--- src/rtl/bounce_generator.sv ---
// Generates an active-low push-button waveform with LFSR-timed glitches on each edge,
// used to exercise the button debouncer. The sequence is fully repeatable for a given seed.
module bounce_generator #(
    parameter int          BOUNCE_PULSES = 2,
    parameter int          GAP_BITS      = 2,
    parameter int          HOLD_W        = 8,
    parameter logic [7:0]  LFSR_SEED     = 8'hA5
) (
    input  logic              clk,
    input  logic              reset,
    input  logic              start,
    input  logic [HOLD_W-1:0] hold_len,
    output logic              out,
    output logic              busy,
    output logic              done
);

    localparam int CNT_W    = (HOLD_W > GAP_BITS) ? HOLD_W : GAP_BITS;
    localparam int SEG_W    = (BOUNCE_PULSES > 0) ? $clog2(2 * BOUNCE_PULSES) + 1 : 1;
    localparam int LAST_SEG = (BOUNCE_PULSES > 0) ? 2 * BOUNCE_PULSES - 1 : 0;

    typedef enum logic [1:0] {
        IDLE    = 2'd0,
        PRESS   = 2'd1,
        HOLD    = 2'd2,
        RELEASE = 2'd3
    } state_t;

    state_t            state_reg;
    logic              out_reg;
    logic              busy_reg;
    logic              done_reg;
    logic [7:0]        lfsr_reg;
    logic [7:0]        lfsr_next;
    logic [CNT_W-1:0]  cnt_reg;
    logic [SEG_W-1:0]  seg_reg;
    logic [HOLD_W-1:0] hold_reg;
    logic [CNT_W-1:0]  gap_m1;

    // Fibonacci LFSR: shift left, feedback taps 7,5,4,3 enter at bit 0.
    assign lfsr_next[0] = lfsr_reg[7] ^ lfsr_reg[5] ^ lfsr_reg[4] ^ lfsr_reg[3];
    genvar gi;
    generate
        for (gi = 1; gi < 8; gi++) begin : g_shift
            assign lfsr_next[gi] = lfsr_reg[gi-1];
        end
    endgenerate

    // Counters hold (length - 1); a gap of lfsr[GAP_BITS-1:0]+1 cycles loads the raw bits.
    assign gap_m1 = CNT_W'(lfsr_reg[GAP_BITS-1:0]);

    function automatic logic [CNT_W-1:0] hold_m1(input logic [HOLD_W-1:0] h);
        return (h == '0) ? '0 : CNT_W'(h - HOLD_W'(1));
    endfunction

    always_ff @(posedge clk or negedge reset) begin
        if (!reset) begin
            state_reg <= IDLE;
            out_reg   <= 1'b1;
            busy_reg  <= 1'b0;
            done_reg  <= 1'b0;
            lfsr_reg  <= LFSR_SEED;
            cnt_reg   <= '0;
            seg_reg   <= '0;
            hold_reg  <= '0;
        end else begin
            done_reg <= 1'b0;
            case (state_reg)
                IDLE: begin
                    if (start) begin
                        busy_reg <= 1'b1;
                        out_reg  <= 1'b0;
                        hold_reg <= hold_len;
                        if (BOUNCE_PULSES > 0) begin
                            state_reg <= PRESS;
                            cnt_reg   <= gap_m1;
                            lfsr_reg  <= lfsr_next;
                            seg_reg   <= '0;
                        end else begin
                            state_reg <= HOLD;
                            cnt_reg   <= hold_m1(hold_len);
                        end
                    end
                end
                PRESS: begin
                    if (cnt_reg != '0) begin
                        cnt_reg <= cnt_reg - CNT_W'(1);
                    end else begin
                        out_reg <= ~out_reg;
                        if (seg_reg == SEG_W'(LAST_SEG)) begin
                            state_reg <= HOLD;
                            cnt_reg   <= hold_m1(hold_reg);
                        end else begin
                            seg_reg  <= seg_reg + SEG_W'(1);
                            cnt_reg  <= gap_m1;
                            lfsr_reg <= lfsr_next;
                        end
                    end
                end
                HOLD: begin
                    if (cnt_reg != '0) begin
                        cnt_reg <= cnt_reg - CNT_W'(1);
                    end else if (BOUNCE_PULSES > 0) begin
                        out_reg   <= 1'b1;
                        state_reg <= RELEASE;
                        seg_reg   <= '0;
                        cnt_reg   <= gap_m1;
                        lfsr_reg  <= lfsr_next;
                    end else begin
                        out_reg   <= 1'b1;
                        busy_reg  <= 1'b0;
                        done_reg  <= 1'b1;
                        state_reg <= IDLE;
                    end
                end
                RELEASE: begin
                    if (cnt_reg != '0) begin
                        cnt_reg <= cnt_reg - CNT_W'(1);
                    end else if (seg_reg == SEG_W'(LAST_SEG)) begin
                        // Last release segment is always low, so ending returns out high.
                        out_reg   <= 1'b1;
                        busy_reg  <= 1'b0;
                        done_reg  <= 1'b1;
                        state_reg <= IDLE;
                    end else begin
                        out_reg  <= ~out_reg;
                        seg_reg  <= seg_reg + SEG_W'(1);
                        cnt_reg  <= gap_m1;
                        lfsr_reg <= lfsr_next;
                    end
                end
                default: state_reg <= IDLE;
            endcase
        end
    end

    assign out  = out_reg;
    assign busy = busy_reg;
    assign done = done_reg;

endmodule

--- config.mk ---
export PLATFORM = asap7
export DESIGN_NAME = bounce_generator
export DESIGN_NICKNAME = d
export VERILOG_FILES = /design/src/rtl/bounce_generator.sv
export SDC_FILE = /design/constraint.sdc
export NUM_CORES = 1
export LEC_CHECK = 0
export ABC_CLOCK_PERIOD_IN_PS = 560
export BUFFER_PORTS_ARGS = -buffer_cell BUFx4_ASAP7_75t_R
export CORE_ASPECT_RATIO = 0.5
export CORE_MARGIN = 3
export CORE_UTILIZATION = 35
export CORNER = BC
export CTS_BUF_LIST = BUFx8_ASAP7_75t_R
export DETAILED_ROUTE_END_ITERATION = 10
export PLACE_DENSITY = 0.51
export SYNTH_ARGS = -nofsm -noshare
export SYNTH_HDL_FRONTEND = slang
export SYNTH_SLANG_ARGS = --single-unit
--- constraint.sdc ---
# times in ps, capacitances in fF
create_clock -name clk -period 560 [get_ports clk]
set_clock_uncertainty 5 [all_clocks]
set_input_delay 112 -clock clk [delete_from_list [all_inputs] [get_ports clk]]
set_output_delay 112 -clock clk [all_outputs]
set_load 2 [all_outputs]
# --- Word level (Yosys, flattened, before mapping) ---
# Cells that the tools add are included.
word_totals:
  register_bits: 32
  latch_bits: 0
  mem_bits_rw: 0
  romBits: 0
  output_inout_bits: 3
  mem_count: 0
classes:
  n_addsub: 3
  n_mul: 0
  div: 0
  order_cmp: 0
  eq_ne: 13
  shifts: 0
  n_mux: 38
  bitwise_logic: 4
  n_reduce_logical: 11
ops:
  columns: ["op", "count"]
  rows:
  - ["2-to-1 mux 8 bit", 11]
  - ["one-hot mux 8 bit (4 select lines)", 1]
  - ["one-hot mux 8 bit (3 select lines)", 1]
  - ["inequality test 2 bit (second input constant)", 8]
  - ["subtractor 8 x 1 -> 8 bit (second input constant)", 2]
  - ["2-to-1 mux 2 bit", 6]
  - ["2-to-1 mux 3 bit", 4]
  - ["AND reduction 4 bit", 3]
  - ["2-to-1 mux 1 bit", 11]
  - ["one-hot mux 3 bit (3 select lines)", 1]
  - ["zero test 8 bit", 1]
  - ["one-hot mux 2 bit (4 select lines)", 1]
  - ["nonzero test 8 bit", 1]
  - ["AND reduction 6 bit", 1]
  - ["== test 2 bit (second input constant)", 2]
  - ["one-hot mux 1 bit (4 select lines)", 1]
  - ["AND reduction 2 bit", 2]
  - ["adder 3 x 1 -> 3 bit (second input constant)", 1]
  - ["== test 3 x 2 -> 1 bit (second input constant)", 1]
  - ["inequality test 3 bit (second input constant)", 1]
  - ["XOR 1 bit", 3]
  - ["== test 2 x 1 -> 1 bit (second input constant)", 1]
  - ["zero test 2 bit", 1]
  - ["one-hot mux 1 bit (2 select lines)", 1]
  - ["other kinds (3)", 3]

# --- Depth between registers and ports, before layout ---
# Gate-level depths: netlist of the first run.
depth:
  word_depth: 6
  depth_mapped: 8
  mapped_depth_nobuf: 5

# --- Worst setup path before layout of the first run ---
# No wires, ideal clock.
synth_timing:
  path_kind: "input-to-reg"
  start: "in start"
  end: "reg seg_reg[1]"
  setup_time_ps: 15.0
  arrival_time_ps: 225.7
  required_time_ps: 540.0
  slack_ps: 314.3
  path_stages: 6
  n_path_buf: 1
  cell_sequence: "AND3x1 -> BUFx6f -> AO31x2 -> NAND2x2 -> OR4x1 -> NAND2x1"
synth_via:
  elab_chain_cells: 2
synth_rtl:
  columns: ["item", "line_no", "text"]
  rows:
  - ["start: declaration", "11", "input logic start,"]
  - ["inequality test 2 bit (no line)", null, null]
  - ["AND reduction 4 bit (no line)", null, null]
  - ["end signal: assignment", "94", "seg_reg <= seg_reg + SEG_W'(1);"]
  - ["end signal: assignment", "127", "seg_reg <= seg_reg + SEG_W'(1);"]
  - ["end: declaration", "36", "logic [SEG_W-1:0] seg_reg;"]
# No other way between the ends.
# A chain may end at the register's enable or synchronous reset.

# --- Worst setup path in the final report of the first run ---
# Ends and elaborated chain as after synthesis.

==> results.json, run 1 <==
{
  "mostFrequentLayoutCells": "DFFASRHQNx1_ASAP7_75t_R, TIEHIx1_ASAP7_75t_R, AO21x1_ASAP7_75t_R",
  "postCtsSetupBuffers": 0,
  "yosysWarningCount": 1,
  "grt_pass1_vias": 1551,
  "path_max_fanout": 17,
  "syn_to_final_growth_pct": 15.6,
  "syn_avg_cell_area_um2": 0.152,
  "initial_core_util": 0.381,
  "chipHeight_um": 12.2,
  "hold_class": "flop to flop",
  "globalRouteOverflowTotal": 0,
  "cts.path.max_buffers": 2,
  "post_drt_via_cell_ratio": 6.61,
  "hpwlAfterDp_um": 378,
  "ys_ff_latch": 32,
  "lkg_pwr_nw": 15.3,
  "worst_ir_drop_vdd_v": 0.00362,
  "crit_required_ps": 576,
  "classification_of_the_worst_setup_path": "input port to flop",
  "cts_hold_buffers": 0,
  "antenna-diode-count": 0,
  "cts_buffers": 5,
  "final-max-slew-violation-count": 0,
  "endpoint_kind": "flop",
  "number_of_sinks_handled_by_clock_tree_synthesis": 32,
  "cts_resized": 0,
  "drt_first_iter_violations": 37,
  "clock.fmax_mhz": 3450,
  "die-area_um2": 222,
  "tritoncts": "built",
  "fin_setup_tns_ps": 0,
  "timing.critical_path.from_type": "input port",
  "port-buffer-count": 13,
  "ctsHtreeMaxLevel": 2,
  "layout-drive-gt1-share": 0.239,
  "area_of_combinational_cells_with_multiple_inputs_um2": 13.0,
  "status": "completed",
  "global_route_usage_sum": 0.0278,
  "grt_first_pass_wirelength_um": 791,
  "power.density_nw_per_um2": 15900,
  "synth_cell_type_count": 32,
  "cts_root_buf": "BUFx8_ASAP7_75t_R",
  "top_level_ports": 14,
  "rows": 21,
  "slew_headroom": 0.663,
  "final_util": 0.440,
  "core-area_um2": 69.5,
  "rsz0062_at_grt": "no",
  "setup_violations": 0,
  "ff_latch_area_um2": 12.1,
  "finalHoldViolations": 0,
  "routedWlPerCell_um": 1.93,
  "die_w_um": 18.3,
  "drt_pass1_iterations": 4,
  "period_needed_ps": 290,
  "gpl.final_weighted_congestion": 0.525,
  "ant_nets": 0,
  "fillCellCount": 360,
  "post-route-period-util": 0.518,
  "cp_data_arrival_time_ps": 307,
  "clk_pin_slew_worst_paths_ps": 11,
  "tightest_slew_ps": 108,
  "grt_start_max_net_pins": 33,
  "ys_seq_area_frac": 0.458,
  "holdWs_ps": 33.6,
  "skew_pair_late_insertion_delay_ps": 36,
  "number_of_nets_in_the_finished_design": 228,
  "drc": 0,
  "drv.max_cap_violation_count": 0,
  "syn-instance-count": 174,
  "drt_wl_total_um": 501,
  "num_vias": 1719,
  "synthesis.area_um2": 26.5
}
-- path summary, 6_finish.rpt --
kind	cells after the start	slack, ps	endpoint	start
setup / recovery	6	270	seg_reg[1]$_DFFE_PN0P_	start
hold / removal	1	34	lfsr_reg[2]$_DFFE_PN1P_	lfsr_reg[2]$_DFFE_PN1P_
setup reg to reg	5	289	seg_reg[1]$_DFFE_PN0P_	state_reg[0]$_DFFE_PN0P_
hold reg to reg	1	34	lfsr_reg[2]$_DFFE_PN1P_	lfsr_reg[2]$_DFFE_PN1P_
max in group asynchronous	1	434	lfsr_reg[0]$_DFFE_PN1P_	reset
min in group asynchronous	1	79	seg_reg[0]$_DFFE_PN0P_	reset
-- final cells by class --
class,count,share of cell area
Clock buffer,5,0.0286
Clock inverter,3,0.00572
Inverter,10,0.0143
Multi-Input combinational cell,123,0.426
Sequential cell,32,0.396
Tap cell,42,0.0400
Tie cell,32,0.0457
Timing Repair Buffer,13,0.0434
-- cells by family (layout without fill, tap and decap cells) --
| family | after synthesis | count (layout) | share of synthesized area |
|---|---|---|---|
| AOI/OAI and AO/OA | 51 | 51 | 0.215 |
| xor gates and xnor gates | 8 | 8 | 0.0485 |
| other | 1 | 32 | 0.00165 |
| buffers and inverters | 18 | 31 | 0.0479 |
| DFF | 32 | 32 | 0.458 |
| and+or+nand+nor | 64 | 64 | 0.229 |
-- per-stage QoR --
stage / power, mW / std cells / worst slack [ps] / cell area (um^2)
floorplan: 0.396 / 205 / 314 / 27.8
global placement: 0.411 / 252 / 235 / 29.6
detailed placement: 0.413 / 252 / 233 / 29.6
CTS: 0.488 / 260 / 270 / 30.6
global route: 0.503 / 260 / 264 / 30.6
finish: 0.485 / 260 / 270 / 30.6
-- cells in the mapped netlist, drive strengths merged --
master / number / area (um^2)
INV: 10 / 0.437
AO21: 19 / 1.66
DFFASRHQN: 32 / 12.1
OAI21: 3 / 0.350
AO221: 4 / 0.627
AND2: 7 / 0.612
TIEHI: 1 / 0.0437
AND4: 5 / 0.525
OR3: 4 / 0.350
OA21: 4 / 0.408
NAND3: 1 / 0.160
AND3: 15 / 1.31
OR4: 3 / 0.306
XNOR2: 6 / 0.962
AO31: 1 / 0.233
NOR2: 15 / 1.31
OAI22: 3 / 0.437
AOI21: 14 / 1.63
XOR2: 2 / 0.321
BUF: 8 / 0.831
NOR3: 1 / 0.160
NAND2: 9 / 0.904
OA211: 3 / 0.350
OR2: 3 / 0.292
AND5: 1 / 0.117
-- worst max-delay path: stages --
cell and delay [ps]:
BUFx4_ASAP7_75t_R 15, AND3x1_ASAP7_75t_R 58, AO31x2_ASAP7_75t_R 50, NAND2x2_ASAP7_75t_R 24, OR4x1_ASAP7_75t_R 31, NAND2x1_ASAP7_75t_R 10
-- power by group --
part | total, mW | internal [mW] | switching, mW
Sequential | 0.182 | 0.131 | 0.0503
Clock | 0.0743 | 0.0422 | 0.0321
Combinational | 0.229 | 0.123 | 0.106
-- metal layers --
metal | track usage | wire [um]
M5 | 0.0116 | 28
M4 | 0.0133 | 30
M6 | 0 | 0
M3 | 0.0452 | 217
M7 | 0 | 0
M2 | 0.0666 | 225
Power figures use the tool's default switching activity.
==> inputs of run 2 (changes only) <==
Settings changed: ABC_CLOCK_PERIOD_IN_PS 560 to 265, PLACE_DENSITY 0.51 to 0.53.
Clock period 560 ps to 265 ps, I/O delays scaled along.
==> results.json, run 2 (synthesis gave the netlist of run 1 again) <==
{
  "crit_required_ps": 282,
  "layout-drive-gt1-share": 0.247,
  "postCtsSetupBuffers": 0,
  "final-max-slew-violation-count": 0,
  "placedInstanceArea_um2": 29.6,
  "endpoint_kind": "flop",
  "crit_cells": 5,
  "path_max_fanout": 11,
  "fin_area_um2": 30.8,
  "cts_root_buf": "BUFx8_ASAP7_75t_R",
  "cts_resized": 0,
  "globalRouteOverflowTotal": 0,
  "antenna-diode-count": 0,
  "drt_pass1_iterations": 3,
  "gpl.final_weighted_congestion": 0.517,
  "hpwlAfterDp_um": 365,
  "timing.critical_path.from_type": "flop",
  "setup_violations": 0,
  "clock.fmax_mhz": 4410,
  "post_drt_via_cell_ratio": 6.56,
  "max_stage_delay_ps": 56,
  "fin_setup_tns_ps": 0,
  "timing.rr.start": "cnt_reg[0]$_DFFE_PN0P_",
  "grt_pass1_vias": 1589,
  "cts.path.max_buffers": 2,
  "tritoncts": "built",
  "drc": 0,
  "classification_of_the_worst_setup_path": "flop to flop",
  "path_buf_inv": 0,
  "die_w_um": 18.3,
  "top_level_ports": 14,
  "clk_pin_slew_worst_paths_ps": 11,
  "routedWlPerCell_um": 1.86,
  "initial_core_util": 0.381,
  "worst_path_dominant_cell_family": "simple AND/OR/NAND/NOR gates",
  "grt_start_max_net_pins": 33,
  "global_route_usage_sum": 0.0278,
  "tightest_slew_ps": 76.8,
  "syn_to_final_growth_pct": 16.4,
  "period_needed_ps": 227,
  "skew_pair_late_insertion_delay_ps": 36,
  "worst_ir_drop_vdd_v": 0.00720,
  "power.density_nw_per_um2": 33700,
  "slew_headroom": 0.760,
  "core-area_um2": 69.5,
  "ctsHtreeMaxLevel": 2,
  "number_of_sinks_handled_by_clock_tree_synthesis": 32,
  "lkg_pwr_nw": 15.5,
  "critical_path.cell_chain": "AND4x1 > AO31x2 > NAND2x2 > OR4x1 > NAND2x1",
  "timing.rr.end": "seg_reg[1]$_DFFE_PN0P_",
  "rows": 21,
  "chipHeight_um": 12.2,
  "status": "completed",
  "drv.max_cap_violation_count": 0,
  "drt_wl_total_um": 485,
  "die-area_um2": 222,
  "crit_slowest_cell": "DFFASRHQNx1_ASAP7_75t_R",
  "drt_first_iter_violations": 65,
  "slack_of_the_worst_reg_to_reg_path_ps": 38,
  "power.total_mw": 1.04,
  "mostFrequentLayoutCells": "DFFASRHQNx1_ASAP7_75t_R, TIEHIx1_ASAP7_75t_R, AO21x1_ASAP7_75t_R",
  "port-buffer-count": 13,
  "grt_first_pass_wirelength_um": 794,
  "ant_nets": 0,
  "number_of_nets_in_the_finished_design": 229,
  "cts_hold_buffers": 0,
  "finalHoldViolations": 0,
  "cts_buffers": 5,
  "hold_class": "input port to async pin",
  "rsz0062_at_grt": "no",
  "num_vias": 1711,
  "post-route-period-util": 0.856,
  "fillCellCount": 360,
  "reg2reg_depth": 5,
  "cp_data_arrival_time_ps": 244
}
## run 2: worst max-delay path by stage
stage / slack (ps) / to / from
after floorplan: 60 / cnt_reg[7]$_DFFE_PN0P_ / cnt_reg[0]$_DFFE_PN0P_
after global placement: 43 / seg_reg[1]$_DFFE_PN0P_ / cnt_reg[0]$_DFFE_PN0P_
after detailed placement: 40 / seg_reg[1]$_DFFE_PN0P_ / cnt_reg[0]$_DFFE_PN0P_
after CTS: 38 / seg_reg[1]$_DFFE_PN0P_ / cnt_reg[0]$_DFFE_PN0P_
after global routing: 31 / seg_reg[1]$_DFFE_PN0P_ / cnt_reg[0]$_DFFE_PN0P_
final: 38 / seg_reg[1]$_DFFE_PN0P_ / cnt_reg[0]$_DFFE_PN0P_
## run 2: metal layers
| metal | routed length (um) | global-route usage |
|---|---|---|
| M6 | 0 | 0 |
| M3 | 207 | 0.0461 |
| M7 | 0 | 0 |
| M2 | 216 | 0.0632 |
| M5 | 18 | 0.00960 |
| M4 | 43 | 0.0179 |
## run 2: layout make-up
class | count | area [um^2] | share of cell area
Inverter | 10 | 0.437 | 0.0142
Tap cell | 42 | 1.22 | 0.0398
Multi-Input combinational cell | 123 | 13.0 | 0.423
Sequential cell | 32 | 12.1 | 0.394
Tie cell | 32 | 1.40 | 0.0454
Clock buffer | 6 | 1.05 | 0.0341
Timing Repair Buffer | 14 | 1.41 | 0.0459
Clock inverter | 2 | 0.117 | 0.00379
## run 2: stage by stage
stage                     worst slack, ps  hold WS [ps]  std cells   util
after floorplan                      59.9          22.2        205      -
after global routing                 30.5          20.7        261  0.443
after detailed placement             40.0          33.6        253  0.426
after CTS                            38.2          23.4        261  0.443
after global placement               42.8          33.1        253  0.426
final                                38.0          21.2        261  0.443
## run 2: worst register-to-register path, stage delays in order, from the launching register on
cell and delay, ps:
DFFASRHQNx1_ASAP7_75t_R 56, AND4x1_ASAP7_75t_R 48, AO31x2_ASAP7_75t_R 38, NAND2x2_ASAP7_75t_R 25, OR4x1_ASAP7_75t_R 31, NAND2x1_ASAP7_75t_R 10
## run 2: report_power, final
part	internal, mW	leakage (nW)	switching (mW)	total, mW
Clock	0.104	0.978	0.0670	0.171
Combinational	0.262	10.8	0.223	0.485
Sequential	0.278	3.70	0.105	0.383
Total	0.644	15.5	0.396	1.04
